[src/rtl/video_timing_ctrl_if.sv]
// Signal bundle between the video timing controller, the upstream pixel FIFO and the DVI
// encoder. The master modport is the controller side. The slave modport is the environment
// side.
interface video_timing_ctrl_if;
  logic        en;
  logic        src_ready;
  logic        fifo_empty;
  logic        pix_req;
  logic        pHSync;
  logic        pVSync;
  logic        pVDE;
  logic        frame_start;
  logic        busy;
  logic        underrun;
  logic [11:0] hcnt;
  logic [11:0] vcnt;
  logic [15:0] frame_cnt;

  modport master (
    input  en, src_ready, fifo_empty,
    output pix_req, pHSync, pVSync, pVDE, frame_start, busy, underrun, hcnt, vcnt, frame_cnt
  );

  modport slave (
    output en, src_ready, fifo_empty,
    input  pix_req, pHSync, pVSync, pVDE, frame_start, busy, underrun, hcnt, vcnt, frame_cnt
  );
endinterface

[src/rtl/video_timing_ctrl.sv]
// Video timing controller for the HDMI output path.
// Runs the h/v pixel counters, registers the sync and data-enable strobes, and pops the pixel
// FIFO one cycle ahead of pVDE. Starts and stops only on frame boundaries.
// The optional completed-frame counter is built when VTC_FRAME_CNT_EN is defined.
module video_timing_ctrl #(
  parameter int unsigned H_ACTIVE = 1280,
  parameter int unsigned H_FP     = 110,
  parameter int unsigned H_SYNC   = 40,
  parameter int unsigned H_BP     = 220,
  parameter int unsigned V_ACTIVE = 720,
  parameter int unsigned V_FP     = 5,
  parameter int unsigned V_SYNC   = 5,
  parameter int unsigned V_BP     = 20,
  parameter bit          HS_POL   = 1'b1,
  parameter bit          VS_POL   = 1'b1
) (
  input logic                 PixelClk,
  input logic                 rst,
  video_timing_ctrl_if.master bus
);

  localparam int unsigned HTotal = H_ACTIVE + H_FP + H_SYNC + H_BP;
  localparam int unsigned VTotal = V_ACTIVE + V_FP + V_SYNC + V_BP;

  localparam logic [11:0] HLast   = 12'(HTotal - 1);
  localparam logic [11:0] VLast   = 12'(VTotal - 1);
  localparam logic [11:0] HActEnd = 12'(H_ACTIVE);
  localparam logic [11:0] VActEnd = 12'(V_ACTIVE);
  localparam logic [11:0] HsStart = 12'(H_ACTIVE + H_FP);
  localparam logic [11:0] HsEnd   = 12'(H_ACTIVE + H_FP + H_SYNC);
  localparam logic [11:0] VsStart = 12'(V_ACTIVE + V_FP);
  localparam logic [11:0] VsEnd   = 12'(V_ACTIVE + V_FP + V_SYNC);

  typedef enum logic [0:0] {StIdle, StRun} state_e;

  state_e      state_q, state_d;
  logic [11:0] hcnt_q, hcnt_d;
  logic [11:0] vcnt_q, vcnt_d;
  logic        start;
  logic        run;
  logic        h_last;
  logic        v_last;
  logic        active;
  logic        hs_raw;
  logic        vs_raw;
  logic        hs_q;
  logic        vs_q;
  logic        de_q;
  logic        fs_q;
  logic        underrun_q;

  assign run    = (state_q == StRun);
  assign h_last = (hcnt_q == HLast);
  assign v_last = (vcnt_q == VLast);
  assign active = run && (hcnt_q < HActEnd) && (vcnt_q < VActEnd);
  assign hs_raw = run && (hcnt_q >= HsStart) && (hcnt_q < HsEnd);
  assign vs_raw = run && (vcnt_q >= VsStart) && (vcnt_q < VsEnd);

  // Next state and counter stepping; a stop request is honoured only at the last pixel
  always_comb begin
    state_d = state_q;
    hcnt_d  = hcnt_q;
    vcnt_d  = vcnt_q;
    start   = 1'b0;
    unique case (state_q)
      StIdle: begin
        hcnt_d = '0;
        vcnt_d = '0;
        if (bus.en && bus.src_ready) begin
          state_d = StRun;
          start   = 1'b1;
        end
      end
      StRun: begin
        if (h_last) begin
          hcnt_d = '0;
          if (v_last) begin
            vcnt_d = '0;
            // Continuation ignores src_ready; only en decides
            if (!bus.en) state_d = StIdle;
          end else begin
            vcnt_d = vcnt_q + 12'd1;
          end
        end else begin
          hcnt_d = hcnt_q + 12'd1;
        end
      end
      default: state_d = StIdle;
    endcase
  end

  // State and counter registers
  always_ff @(posedge PixelClk or posedge rst) begin
    if (rst) begin
      state_q <= StIdle;
      hcnt_q  <= '0;
      vcnt_q  <= '0;
    end else begin
      state_q <= state_d;
      hcnt_q  <= hcnt_d;
      vcnt_q  <= vcnt_d;
    end
  end

  // Output strobes are the counter-derived values delayed by one pixel clock
  always_ff @(posedge PixelClk or posedge rst) begin
    if (rst) begin
      hs_q <= ~HS_POL;
      vs_q <= ~VS_POL;
      de_q <= 1'b0;
      fs_q <= 1'b0;
    end else begin
      hs_q <= hs_raw ? HS_POL : ~HS_POL;
      vs_q <= vs_raw ? VS_POL : ~VS_POL;
      de_q <= active;
      fs_q <= run && (hcnt_q == '0) && (vcnt_q == '0);
    end
  end

  // Sticky underrun; a fresh start clears it (pix_req is low in IDLE so the two never collide)
  always_ff @(posedge PixelClk or posedge rst) begin
    if (rst) begin
      underrun_q <= 1'b0;
    end else if (start) begin
      underrun_q <= 1'b0;
    end else if (active && bus.fifo_empty) begin
      underrun_q <= 1'b1;
    end
  end

`ifdef VTC_FRAME_CNT_EN
  logic [15:0] frame_cnt_q;

  // Completed-frame counter; wraps naturally and only rst clears it
  always_ff @(posedge PixelClk or posedge rst) begin
    if (rst) begin
      frame_cnt_q <= '0;
    end else if (run && h_last && v_last) begin
      frame_cnt_q <= frame_cnt_q + 16'd1;
    end
  end

  assign bus.frame_cnt = frame_cnt_q;
`else
  assign bus.frame_cnt = '0;
`endif

  assign bus.pix_req     = active;
  assign bus.pHSync      = hs_q;
  assign bus.pVSync      = vs_q;
  assign bus.pVDE        = de_q;
  assign bus.frame_start = fs_q;
  assign bus.busy        = run;
  assign bus.underrun    = underrun_q;
  assign bus.hcnt        = hcnt_q;
  assign bus.vcnt        = vcnt_q;

endmodule
[src/flat_wrapper.sv]
// flat-port wrapper written by rule: the top's interface ports become plain ports
module video_timing_ctrl_flat 
#(
  parameter int unsigned H_ACTIVE = 1280,
  parameter int unsigned H_FP     = 110,
  parameter int unsigned H_SYNC   = 40,
  parameter int unsigned H_BP     = 220,
  parameter int unsigned V_ACTIVE = 720,
  parameter int unsigned V_FP     = 5,
  parameter int unsigned V_SYNC   = 5,
  parameter int unsigned V_BP     = 20,
  parameter bit          HS_POL   = 1'b1,
  parameter bit          VS_POL   = 1'b1
)
  (PixelClk, rst, bus_en, bus_src_ready, bus_fifo_empty, bus_pix_req, bus_pHSync, bus_pVSync, bus_pVDE, bus_frame_start, bus_busy, bus_underrun, bus_hcnt, bus_vcnt, bus_frame_cnt);
  video_timing_ctrl_if bus_i ();
  input logic PixelClk;
  input logic rst;
  input wire logic [$bits(bus_i.en)-1:0] bus_en;
  input wire logic [$bits(bus_i.src_ready)-1:0] bus_src_ready;
  input wire logic [$bits(bus_i.fifo_empty)-1:0] bus_fifo_empty;
  output wire logic [$bits(bus_i.pix_req)-1:0] bus_pix_req;
  output wire logic [$bits(bus_i.pHSync)-1:0] bus_pHSync;
  output wire logic [$bits(bus_i.pVSync)-1:0] bus_pVSync;
  output wire logic [$bits(bus_i.pVDE)-1:0] bus_pVDE;
  output wire logic [$bits(bus_i.frame_start)-1:0] bus_frame_start;
  output wire logic [$bits(bus_i.busy)-1:0] bus_busy;
  output wire logic [$bits(bus_i.underrun)-1:0] bus_underrun;
  output wire logic [$bits(bus_i.hcnt)-1:0] bus_hcnt;
  output wire logic [$bits(bus_i.vcnt)-1:0] bus_vcnt;
  output wire logic [$bits(bus_i.frame_cnt)-1:0] bus_frame_cnt;
  assign bus_i.en = bus_en;
  assign bus_i.src_ready = bus_src_ready;
  assign bus_i.fifo_empty = bus_fifo_empty;
  assign bus_pix_req = bus_i.pix_req;
  assign bus_pHSync = bus_i.pHSync;
  assign bus_pVSync = bus_i.pVSync;
  assign bus_pVDE = bus_i.pVDE;
  assign bus_frame_start = bus_i.frame_start;
  assign bus_busy = bus_i.busy;
  assign bus_underrun = bus_i.underrun;
  assign bus_hcnt = bus_i.hcnt;
  assign bus_vcnt = bus_i.vcnt;
  assign bus_frame_cnt = bus_i.frame_cnt;
  video_timing_ctrl #(.H_ACTIVE(H_ACTIVE), .H_FP(H_FP), .H_SYNC(H_SYNC), .H_BP(H_BP), .V_ACTIVE(V_ACTIVE), .V_FP(V_FP), .V_SYNC(V_SYNC), .V_BP(V_BP), .HS_POL(HS_POL), .VS_POL(VS_POL)) u_core (.PixelClk(PixelClk), .rst(rst), .bus(bus_i));
endmodule
[config.mk]
export PLATFORM = ihp-sg13g2
export DESIGN_NAME = video_timing_ctrl_flat
export DESIGN_NICKNAME = d
export VERILOG_FILES = /design/src/rtl/video_timing_ctrl_if.sv /design/src/rtl/video_timing_ctrl.sv /design/src/flat_wrapper.sv
export SDC_FILE = /design/constraint.sdc
export NUM_CORES = 1
export LEC_CHECK = 0
export BUFFER_PORTS_ARGS = -buffer_cell sg13g2_buf_2
export CAP_MARGIN = 20
export CORE_MARGIN = 20
export CORE_UTILIZATION = 49
export CTS_BUF_LIST = sg13g2_buf_8
export CTS_CLUSTER_SIZE = 4
export DETAILED_ROUTE_END_ITERATION = 10
export GPL_ROUTABILITY_DRIVEN = 0
export PLACE_DENSITY = 0.75
export SETUP_SLACK_MARGIN = 0.5
export SLEW_MARGIN = 20
export SYNTH_ARGS = -nofsm -noshare
export SYNTH_HDL_FRONTEND = slang
export SYNTH_SLANG_ARGS = --single-unit
export TNS_END_PERCENT = 5
[constraint.sdc]
create_clock -name PixelClk -period 1.2 [get_ports PixelClk]
set_clock_uncertainty 0.15 [all_clocks]
set_input_delay 0.18 -clock PixelClk [delete_from_list [all_inputs] [get_ports PixelClk]]
set_output_delay 0.18 -clock PixelClk [all_outputs]
set_load 0.05 [all_outputs]
==> run_results.csv, run 1 <==
group,metric,value,unit
status,outcome,"complete, but fails checks",
status,violations,"negative setup slack",
logic_synthesis,synthMuxAreaShare,0,%
clock_tree,htreeDepth,3,
logic_synthesis,yosys.area.top_type,"dfrbpq_1",
sta,fin_ws,-0.1941,ns
critical_path,crit_end,"u_core.bus.vcnt[3]",
floorplan,die_area,13930,um^2
critical_path,r2r_slack,-0.19,ns
power_and_ir_drop,leakagePower,0.1029,uW
place,place_area,3703,um^2
sta,rsz0062_at_grt,"yes",
routing,vias,1877,
logic_synthesis,synth_compound_area_share,2.128,%
sta,drv_fanout,0,
routing,via_per_inst,6.384,
power_and_ir_drop,pwr_density_cell,823.7,nW/um^2
floorplan,fp.dieW,118.0,um
layout,instances_no_fill,294,
floorplan,die_h,118.0,um
flow_run,maxCapViolCount,0,
clock_tree,cts_buffers,9,
sta,tightestPinTransition,0.2592,ns
floorplan,core,5585,um^2
place,numPortBuffers,35,
min_path,hold_path_class,"input pin to flop",
layout,n_fill_cell,168,
routing,wl_per_cell,31.77,um
critical_path,crit_fanout,4,
routing,wl,9340,um
clock_tree,cts_buffer_depth,2,
sta,maxSlewViolCount,0,
critical_path,end_kind,"flop",
routing,first_iter_violations,238,
critical_path,r2r-end,"u_core.bus.vcnt[3]",
logic_synthesis,synthXorXnorAreaFrac,11.19,%
power_and_ir_drop,max-vdd-ir-drop,15.66,mV
place,dp.cells,269,
sta,setup_viol,20,
logic_synthesis,synth_seq_area_share,49.24,%
global_route,grt_pass1_wl,12190,um
critical_path,critical_path_class,"flop to flop",
floorplan,io_pins,52,
logic_synthesis,synth-simple-area-share,32.28,%
clock_tree,root_buffer,"buf_8",
clock_tree,cts_tree,"done",
logic_synthesis,yosysUniqueCellTypes,26,
sta,setup_tns,-2.359,ns
sta,period_share,116.2,%
global_route,grt.overflow.total,0,
layout,diodes,0,
place,dp_hpwl,5365,um
logic_synthesis,synth_area_per_cell,16.05,um^2
logic_synthesis,yosys.area.top_type_share,49.24,%
floorplan,rows,19,
global_route,grt_use_total,8.104,%
routing,drc,0,
power_and_ir_drop,finalPower,4041,uW
logic_synthesis,syn_area,2985,um^2
layout,syn_to_final_growth,64.38,%
critical_path,cp-startpoint,"u_core.bus.vcnt[8]",
logic_synthesis,ys.flop_type,"dfrbpq_1",
clock_tree,clock_latency,0.17,ns
clock_tree,cts.sinks,30,
critical_path,required,1.10,ns
logic_synthesis,synth_warnings,1,
critical_path,r2r-start,"u_core.bus.vcnt[8]",
logic_synthesis,yosysMostFrequentCell,"dfrbpq_1",
layout,drive_above_1_share,38.78,%
global_route,grt_pass1_vias,1718,
min_path,hp-start,"bus_fifo_empty",
logic_synthesis,synth_common_cells,"dfrbpq_1, nor2_1, buf_1, and2_1, nand3_1",
logic_synthesis,synth_seq_cells,30,
global_route,antenna_found_initial,0,
global_route,grt_max_degree,9,
floorplan,start_util,53.44,%
layout,multi_input_area,1433,um^2
layout,nets,295,
logic_synthesis,yosys-top-cells-area,"dfrbpq_1, xor2_1, nor2_1",
floorplan,nWellTaps,0,
critical_path,crit_arrival,1.29,ns
routing,drt.antenna.violating_nets,0,
logic_synthesis,synth_comb_area_leader,"simple AND/OR/NAND/NOR gates",
sta,final_hold_viol_count,0,
clock_tree,clk_pin_slew,0.03,ns
routing,dr.pass1.iters,4,
clock_tree,cts_hold_repair.buffers,0,
sta,slew_headroom,89.66,%
layout,finalInstanceArea,4906,um^2
logic_synthesis,syn_inst,186,
critical_path,r2r_cells,7,
sta,fmax,0.7173,GHz
layout,regArea,1501,um^2
sta,fin_crit,1.394,ns
place,pre_cts_ws,-0.05210,ns
critical_path,crit_path_start_kind,"flop",
==> routing by layer <==
metal	routed length [um]	track usage, %	up-vias
Metal1	-	-	843
Metal2	4516	21.13	874
Metal3	3674	11.78	160
Metal4	1148	0.8191	0
Metal5	0	0	-
==> how the worst min path moves through the flow <==
stage | end | slack, ns | depth (start not counted)
final | u_core.bus.underrun | 0.06 | 3
after global routing | u_core.bus.underrun | 0.06 | 3
after CTS | u_core.bus.underrun | 0.05 | 3
after detailed placement | u_core.bus.underrun | 0.13 | 2
after global placement | u_core.bus.underrun | 0.13 | 2
after floorplan | u_core.bus.underrun | 0.15 | 2
==> placed cells by master, fill, tap and decap left out, types with 10 or more instances in the layout <==
cell type / instances
and2_1: 13
buf_1: 28
buf_16: 13
buf_2: 31
buf_8: 28
dfrbpq_1: 13
dfrbpq_2: 17
nand3_1: 14
nor2_1: 20
tielo: 16
xnor2_1: 10
xor2_1: 13
==> sequential cells by signal, summed over array words and instances (netlist names) <==
name / count
u_core.bus.hcnt: 12
u_core.bus.underrun: 1
u_core.bus.vcnt: 12
u_core.bus.pVDE: 1
u_core.bus.busy: 1
u_core.bus.pHSync: 1
u_core.bus.pVSync: 1
u_core.bus.frame_start: 1
==> cell type report <==
| type | count | share of cell area, % |
|---|---|---|
| Clock inverter | 6 | 0.6657 |
| Tie cell | 16 | 2.367 |
| Timing Repair Buffer | 96 | 32.51 |
| Inverter | 3 | 0.3328 |
| Clock buffer | 9 | 4.327 |
| Multi-Input combinational cell | 134 | 29.22 |
| Sequential cell | 30 | 30.58 |
==> timing repair <==
action                     CTS  global route
setup buffers                4             6
pin swaps                   18            28
setup endpoints to repair   69            77
resized for setup           84            31
==> critical path, cell delays in order (launching register included) <==
cell and delay, ns:
dfrbpq_2 0.18, nor3_2 0.13, buf_1 0.11, nand3_1 0.13, or3_1 0.19, o21ai_1 0.17, buf_2 0.15, nor2_1 0.05
==> cells by family after synthesis <==
family                 Yosys count
other                            1
AO/OA/AOI/OAI                    7
AND/OR/NAND/NOR                104
flip-flops                      30
buffers and inverters           21
XOR/XNOR                        23
==> power breakdown <==
group | internal [uW] | total, uW | switching [uW]
Combinational | 886 | 1560 | 675
Sequential | 1520 | 1590 | 74.3
Clock | 564 | 886 | 322
==> per-stage QoR <==
step / hold slack (ns) / utilization (%)
final: 0.05620 / 87.85
after global routing: 0.06195 / 87.85
after CTS: 0.04998 / 82.78
after detailed placement: 0.1296 / 66.31
after global placement: 0.1282 / 66.31
after floorplan: 0.1495 / -
Note: power is estimated with default switching activity, not from simulation.
==> run 2: changes to the inputs <==
==> constraint.sdc (replaced) <==
create_clock -name PixelClk -period 1.2 [get_ports PixelClk]
set_clock_uncertainty 0.15 [all_clocks]
set_input_delay 0.12 -clock PixelClk [delete_from_list [all_inputs] [get_ports PixelClk]]
set_output_delay 0.12 -clock PixelClk [all_outputs]
set_load 0.05 [all_outputs]
==> run_results.csv, run 2 (synthesis results as in run 1) <==
group,metric,value,unit
status,outcome,"complete, but fails checks",
status,violations,"negative hold slack, negative setup slack",
place,dp_hpwl,5273,um
layout,drive_above_1_share,38.81,%
critical_path,cp_num_buf_inv,1,
min_path,hold_path_class,"input pin to flop",
min_path,hp-start,"bus_fifo_empty",
floorplan,io_pins,52,
min_path,min_to,"u_core.bus.underrun",
critical_path,end_kind,"flop",
routing,first_iter_violations,109,
critical_path,critical_path_class,"flop to flop",
power_and_ir_drop,max-vdd-ir-drop,6.431,mV
routing,wl_metal2,3998,um
global_route,grt_max_degree,9,
critical_path,crit_family,"simple AND/OR/NAND/NOR gates",
power_and_ir_drop,leakagePower,0.1153,uW
global_route,grt_pass1_vias,1624,
global_route,grt_pass1_wl,10410,um
sta,maxSlewViolCount,0,
critical_path,crit_chain,"or4_2 -> nor2_2 -> buf_2 -> nand4_1 -> xnor2_1 -> nor2_1",
sta,fin_ws,-0.09566,ns
layout,nets,286,
routing,dr.pass1.iters,4,
global_route,antenna_found_initial,0,
routing,vias,1680,
layout,syn_to_final_growth,52.64,%
critical_path,crit_arrival,1.19,ns
critical_path,required,1.10,ns
critical_path,cp-startpoint,"u_core.bus.hcnt[3]",
critical_path,crit_path_start_kind,"flop",
floorplan,fp.dieW,118.0,um
critical_path,cpPeakStageDelay,0.26,ns
critical_path,r2r-start,"u_core.bus.hcnt[3]",
place,dp.cells,268,
routing,wl_metal3,3001,um
layout,instances_no_fill,286,
global_route,grt.overflow.total,0,
sta,slew_headroom,89.44,%
floorplan,core,5585,um^2
routing,drc,0,
critical_path,r2r_cells,6,
layout,final_common_cell,"buf_2",
layout,finalInstanceArea,4556,um^2
routing,via_per_inst,5.874,
sta,fmax,0.7718,GHz
sta,setup_viol,20,
min_path,whs_path_depth,3,
flow_run,maxCapViolCount,0,
floorplan,rows,19,
sta,tightestPinTransition,0.2648,ns
layout,post-route-util,81.58,%
clock_tree,cts_buffers,9,
floorplan,nWellTaps,0,
routing,routed-wl-metal4,401,um
critical_path,slowest_stage,"or4_2",
critical_path,r2r-end,"u_core.bus.vcnt[3]",
clock_tree,cts_tree,"done",
clock_tree,clk_pin_slew,0.03,ns
sta,rsz0062_at_grt,"yes",
floorplan,die_h,118.0,um
place,numPortBuffers,35,
global_route,grt_use_total,6.920,%
sta,final_hold_viol_count,1,
sta,setup_tns,-0.9333,ns
routing,wl,7402,um
critical_path,crit_fanout,5,
floorplan,die_area,13930,um^2
sta,period_share,108.0,%
clock_tree,cts.sinks,30,
floorplan,start_util,53.44,%
sta,drv_fanout,0,
power_and_ir_drop,pwr_density_cell,757.6,nW/um^2
sta,fin_hold_ws,-0.005716,ns
routing,wl_per_cell,25.88,um
clock_tree,clock_latency,0.17,ns
critical_path,r2r_slack,-0.1,ns
routing,drt.antenna.violating_nets,0,
clock_tree,cts_buffer_depth,2,
clock_tree,root_buffer,"buf_8",
clock_tree,htreeDepth,3,
sta,fin_crit,1.296,ns
layout,diodes,0,
place,place_area,3716,um^2
layout,mostFrequentLayoutCells,"buf_2, buf_8, buf_1",
run 2: changes by cell type in the layout (fill, tap and decap cells not counted), sizes merged:
| cell | change |
|---|---|
| inv | +1 |
| buf | -9 |
run 2: routing by layer:
| layer | part of all wire [%] | global-route usage (%) |
|---|---|---|
| Metal5 | 0 | 0 |
| Metal4 | 5.4 | 0.1365 |
| Metal3 | 41 | 10.40 |
| Metal2 | 54 | 18.16 |
run 2: how the worst max path moves through the flow:
stage / cells after the start / endpoint / slack (ns)
after detailed placement: 6 / u_core.bus.vcnt[2] / -0.07
after global routing: 6 / u_core.bus.vcnt[4] / -0.15
after floorplan: 5 / u_core.bus.vcnt[1] / -0.18
final: 6 / u_core.bus.vcnt[3] / -0.1
after global placement: 6 / u_core.bus.vcnt[3] / -0.03
after CTS: 6 / u_core.bus.vcnt[3] / -0.05
run 2: worst reg2reg max path: stages (launching register included):
cell	delay [ns]
dfrbpq_2	0.18
or4_2	0.26
nor2_2	0.14
buf_2	0.12
nand4_1	0.13
xnor2_1	0.13
nor2_1	0.05
run 2: what timing repair did:
action | 4_1_cts | 5_1_grt
setup buffers | 2 | 0
gates resized for setup | 24 | 74
hold endpoints to repair | 1 | 1
pin swaps | 21 | 7
setup endpoints to repair | 69 | 77
run 2: cell type report:
type	count	area [um^2]
inverter	3	18.14
sequential	30	1504
fill	193	1029
multi-input combinational	134	1421
tie	16	116.1
timing repair buffer	87	1246
clock buffer	9	212.3
clock inverter	7	38.10
run 2: power by group:
part / internal, uW / switching, uW
logic: 449 / 566
clock network: 566 / 299
registers: 1520 / 51.0
run 2: per-stage QoR:
| step | setup WS, ns | total power (uW) |
|---|---|---|
| after floorplan | -0.1793 | 2074 |
| after global placement | -0.02531 | 2291 |
| after detailed placement | -0.07391 | 2315 |
| after CTS | -0.05498 | 3256 |
| after global routing | -0.1492 | 3577 |
| final | -0.09566 | 3451 |
==> run 3: changes to the inputs <==
==> constraint.sdc (replaced) <==
create_clock -name PixelClk -period 1.2 [get_ports PixelClk]
set_clock_uncertainty 0.15 [all_clocks]
set_input_delay 0.06 -clock PixelClk [delete_from_list [all_inputs] [get_ports PixelClk]]
set_output_delay 0.06 -clock PixelClk [all_outputs]
set_load 0.05 [all_outputs]
==> run_results.csv, run 3 (synthesis results as in run 1) <==
group,metric,value,unit
status,outcome,"complete, but fails checks",
status,violations,"negative hold slack, negative setup slack",
floorplan,core,5585,um^2
routing,drt.antenna.violating_nets,0,
routing,routed-wl-metal4,899,um
routing,dr.pass1.iters,5,
sta,period_share,114.8,%
flow_run,maxCapViolCount,0,
clock_tree,cts_buffer_depth,2,
routing,first_iter_violations,146,
sta,drv_fanout,0,
routing,vias,1802,
critical_path,crit_fanout,7,
floorplan,io_pins,52,
place,pre_cts_ws,-0.06493,ns
sta,final_hold_viol_count,2,
sta,fmax,0.7259,GHz
power_and_ir_drop,p_switching,977.5,uW
sta,fin_hold_ws,-0.06350,ns
clock_tree,clock_latency,0.17,ns
clock_tree,cts_buffers,9,
sta,fin_ws,-0.1776,ns
routing,via_per_inst,6.257,
floorplan,nWellTaps,0,
min_path,hold_path_class,"input pin to flop",
layout,final_common_cell,"buf_8",
power_and_ir_drop,combPwrFrac,31.1,%
layout,n_fill_cell,184,
floorplan,die_area,13930,um^2
routing,wl_metal2,4279,um
routing,wl_per_cell,28.97,um
power_and_ir_drop,pwr_density_cell,769.9,nW/um^2
layout,regArea,1502,um^2
sta,rsz0062_at_grt,"yes",
clock_tree,root_buffer,"buf_8",
critical_path,cpPeakStageDelay,0.19,ns
layout,diodes,0,
critical_path,crit_arrival,1.27,ns
critical_path,critical_path_class,"flop to flop",
critical_path,end_kind,"flop",
critical_path,crit_path_start_kind,"flop",
sta,maxSlewViolCount,0,
sta,slew_headroom,89.93,%
clock_tree,clk_pin_slew,0.03,ns
routing,wl,8343,um
power_and_ir_drop,swShare,27.36,%
layout,multi_input_area,1421,um^2
sta,setup_viol,21,
routing,drc,0,
power_and_ir_drop,leakagePower,0.1129,uW
routing,wl_metal3,3153,um
layout,nets,288,
critical_path,required,1.09,ns
layout,mostFrequentLayoutCells,"buf_8, buf_2, buf_1",
power_and_ir_drop,p_int,2594,uW
global_route,grt.overflow.total,0,
critical_path,crit_family,"simple AND/OR/NAND/NOR gates",
place,dp_hpwl,5360,um
clock_tree,htreeDepth,3,
global_route,grt_max_degree,9,
critical_path,cp_num_buf_inv,2,
floorplan,fp.dieW,118.0,um
clock_tree,cts.sinks,30,
power_and_ir_drop,finalPower,3572,uW
global_route,antenna_found_initial,0,
floorplan,rows,19,
power_and_ir_drop,max-vdd-ir-drop,8.109,mV
power_and_ir_drop,power_frac_seq,44.1,%
critical_path,crit_chain,"nand3_1 -> nor3_2 -> buf_8 -> nand2_2 -> o21ai_1 -> buf_2 -> nor2_1",
sta,tightestPinTransition,0.2524,ns
power_and_ir_drop,pwr-share-clk,24.8,%
sta,setup_tns,-2.078,ns
global_route,grt_use_total,7.597,%
layout,drive_above_1_share,37.85,%
global_route,grt_pass1_vias,1669,
critical_path,slowest_stage,"dfrbpq_2",
clock_tree,cts_tree,"done",
global_route,grt_pass1_wl,11320,um
sta,fin_crit,1.378,ns
layout,syn_to_final_growth,55.44,%
place,numPortBuffers,35,
floorplan,start_util,53.44,%
floorplan,die_h,118.0,um
run 3: path summary, 6_finish.rpt:
path,startpoint,to,slack (ns),depth (start not counted)
worst max-delay path,u_core.bus.hcnt[6],u_core.bus.vcnt[6],-0.18,7
worst min-delay path,bus_fifo_empty,u_core.bus.underrun,-0.06,3
worst max register to register,u_core.bus.hcnt[6],u_core.bus.vcnt[6],-0.18,7
worst min register to register,u_core.bus.underrun,u_core.bus.underrun,0.14,2
max in group asynchronous,rst,u_core.bus.vcnt[7],0.55,4
min in group asynchronous,rst,u_core.bus.hcnt[5],0.13,2
run 3: stage by stage:
step	util, %	instances	area, um^2
after floorplan	-	201	3115
after global placement	66.57	268	3718
after detailed placement	66.57	268	3718
after CTS	77.65	284	4336
after global routing	83.07	288	4639
final	83.07	288	4639
run 3: power by group through the flow:
stage	Sequential [uW]	Combinational, uW	Clock (uW)
6_report	1570	1110	886
5_1_grt	1580	1160	941
4_1_cts	1560	1030	885
3_5_place_dp	1570	745	0
3_3_place_gp	1560	727	0
2_1_floorplan	1810	266	0
run 3: layer usage:
metal	up-vias	track usage, %	share of wire (%)
Metal5	-	0	0.13
Metal4	5	0.2730	11
Metal3	144	10.55	38
Metal2	827	20.96	51
Metal1	826	-	-
run 3: final cells by class:
class                   count  share of cell area (%)
flip-flops and latches     30                   32.38
multi-input cells         134                   30.62
repair buffers             89                   28.74
inverters                   3                  0.3520
clock inverters             7                  0.8213
tie cells                  16                   2.503
clock buffers               9                   4.576
run 3: tightest hold or removal path: stages:
cell     delay (ns)
buf_2          0.06
a21oi_1        0.07
nor2b_1        0.03
run 3: what timing repair did:
action,CTS,global route
pin swaps,9,12
endpoints found under the hold margin,2,2
setup endpoints to repair,66,69
gates resized for setup,57,44
setup buffers,0,4
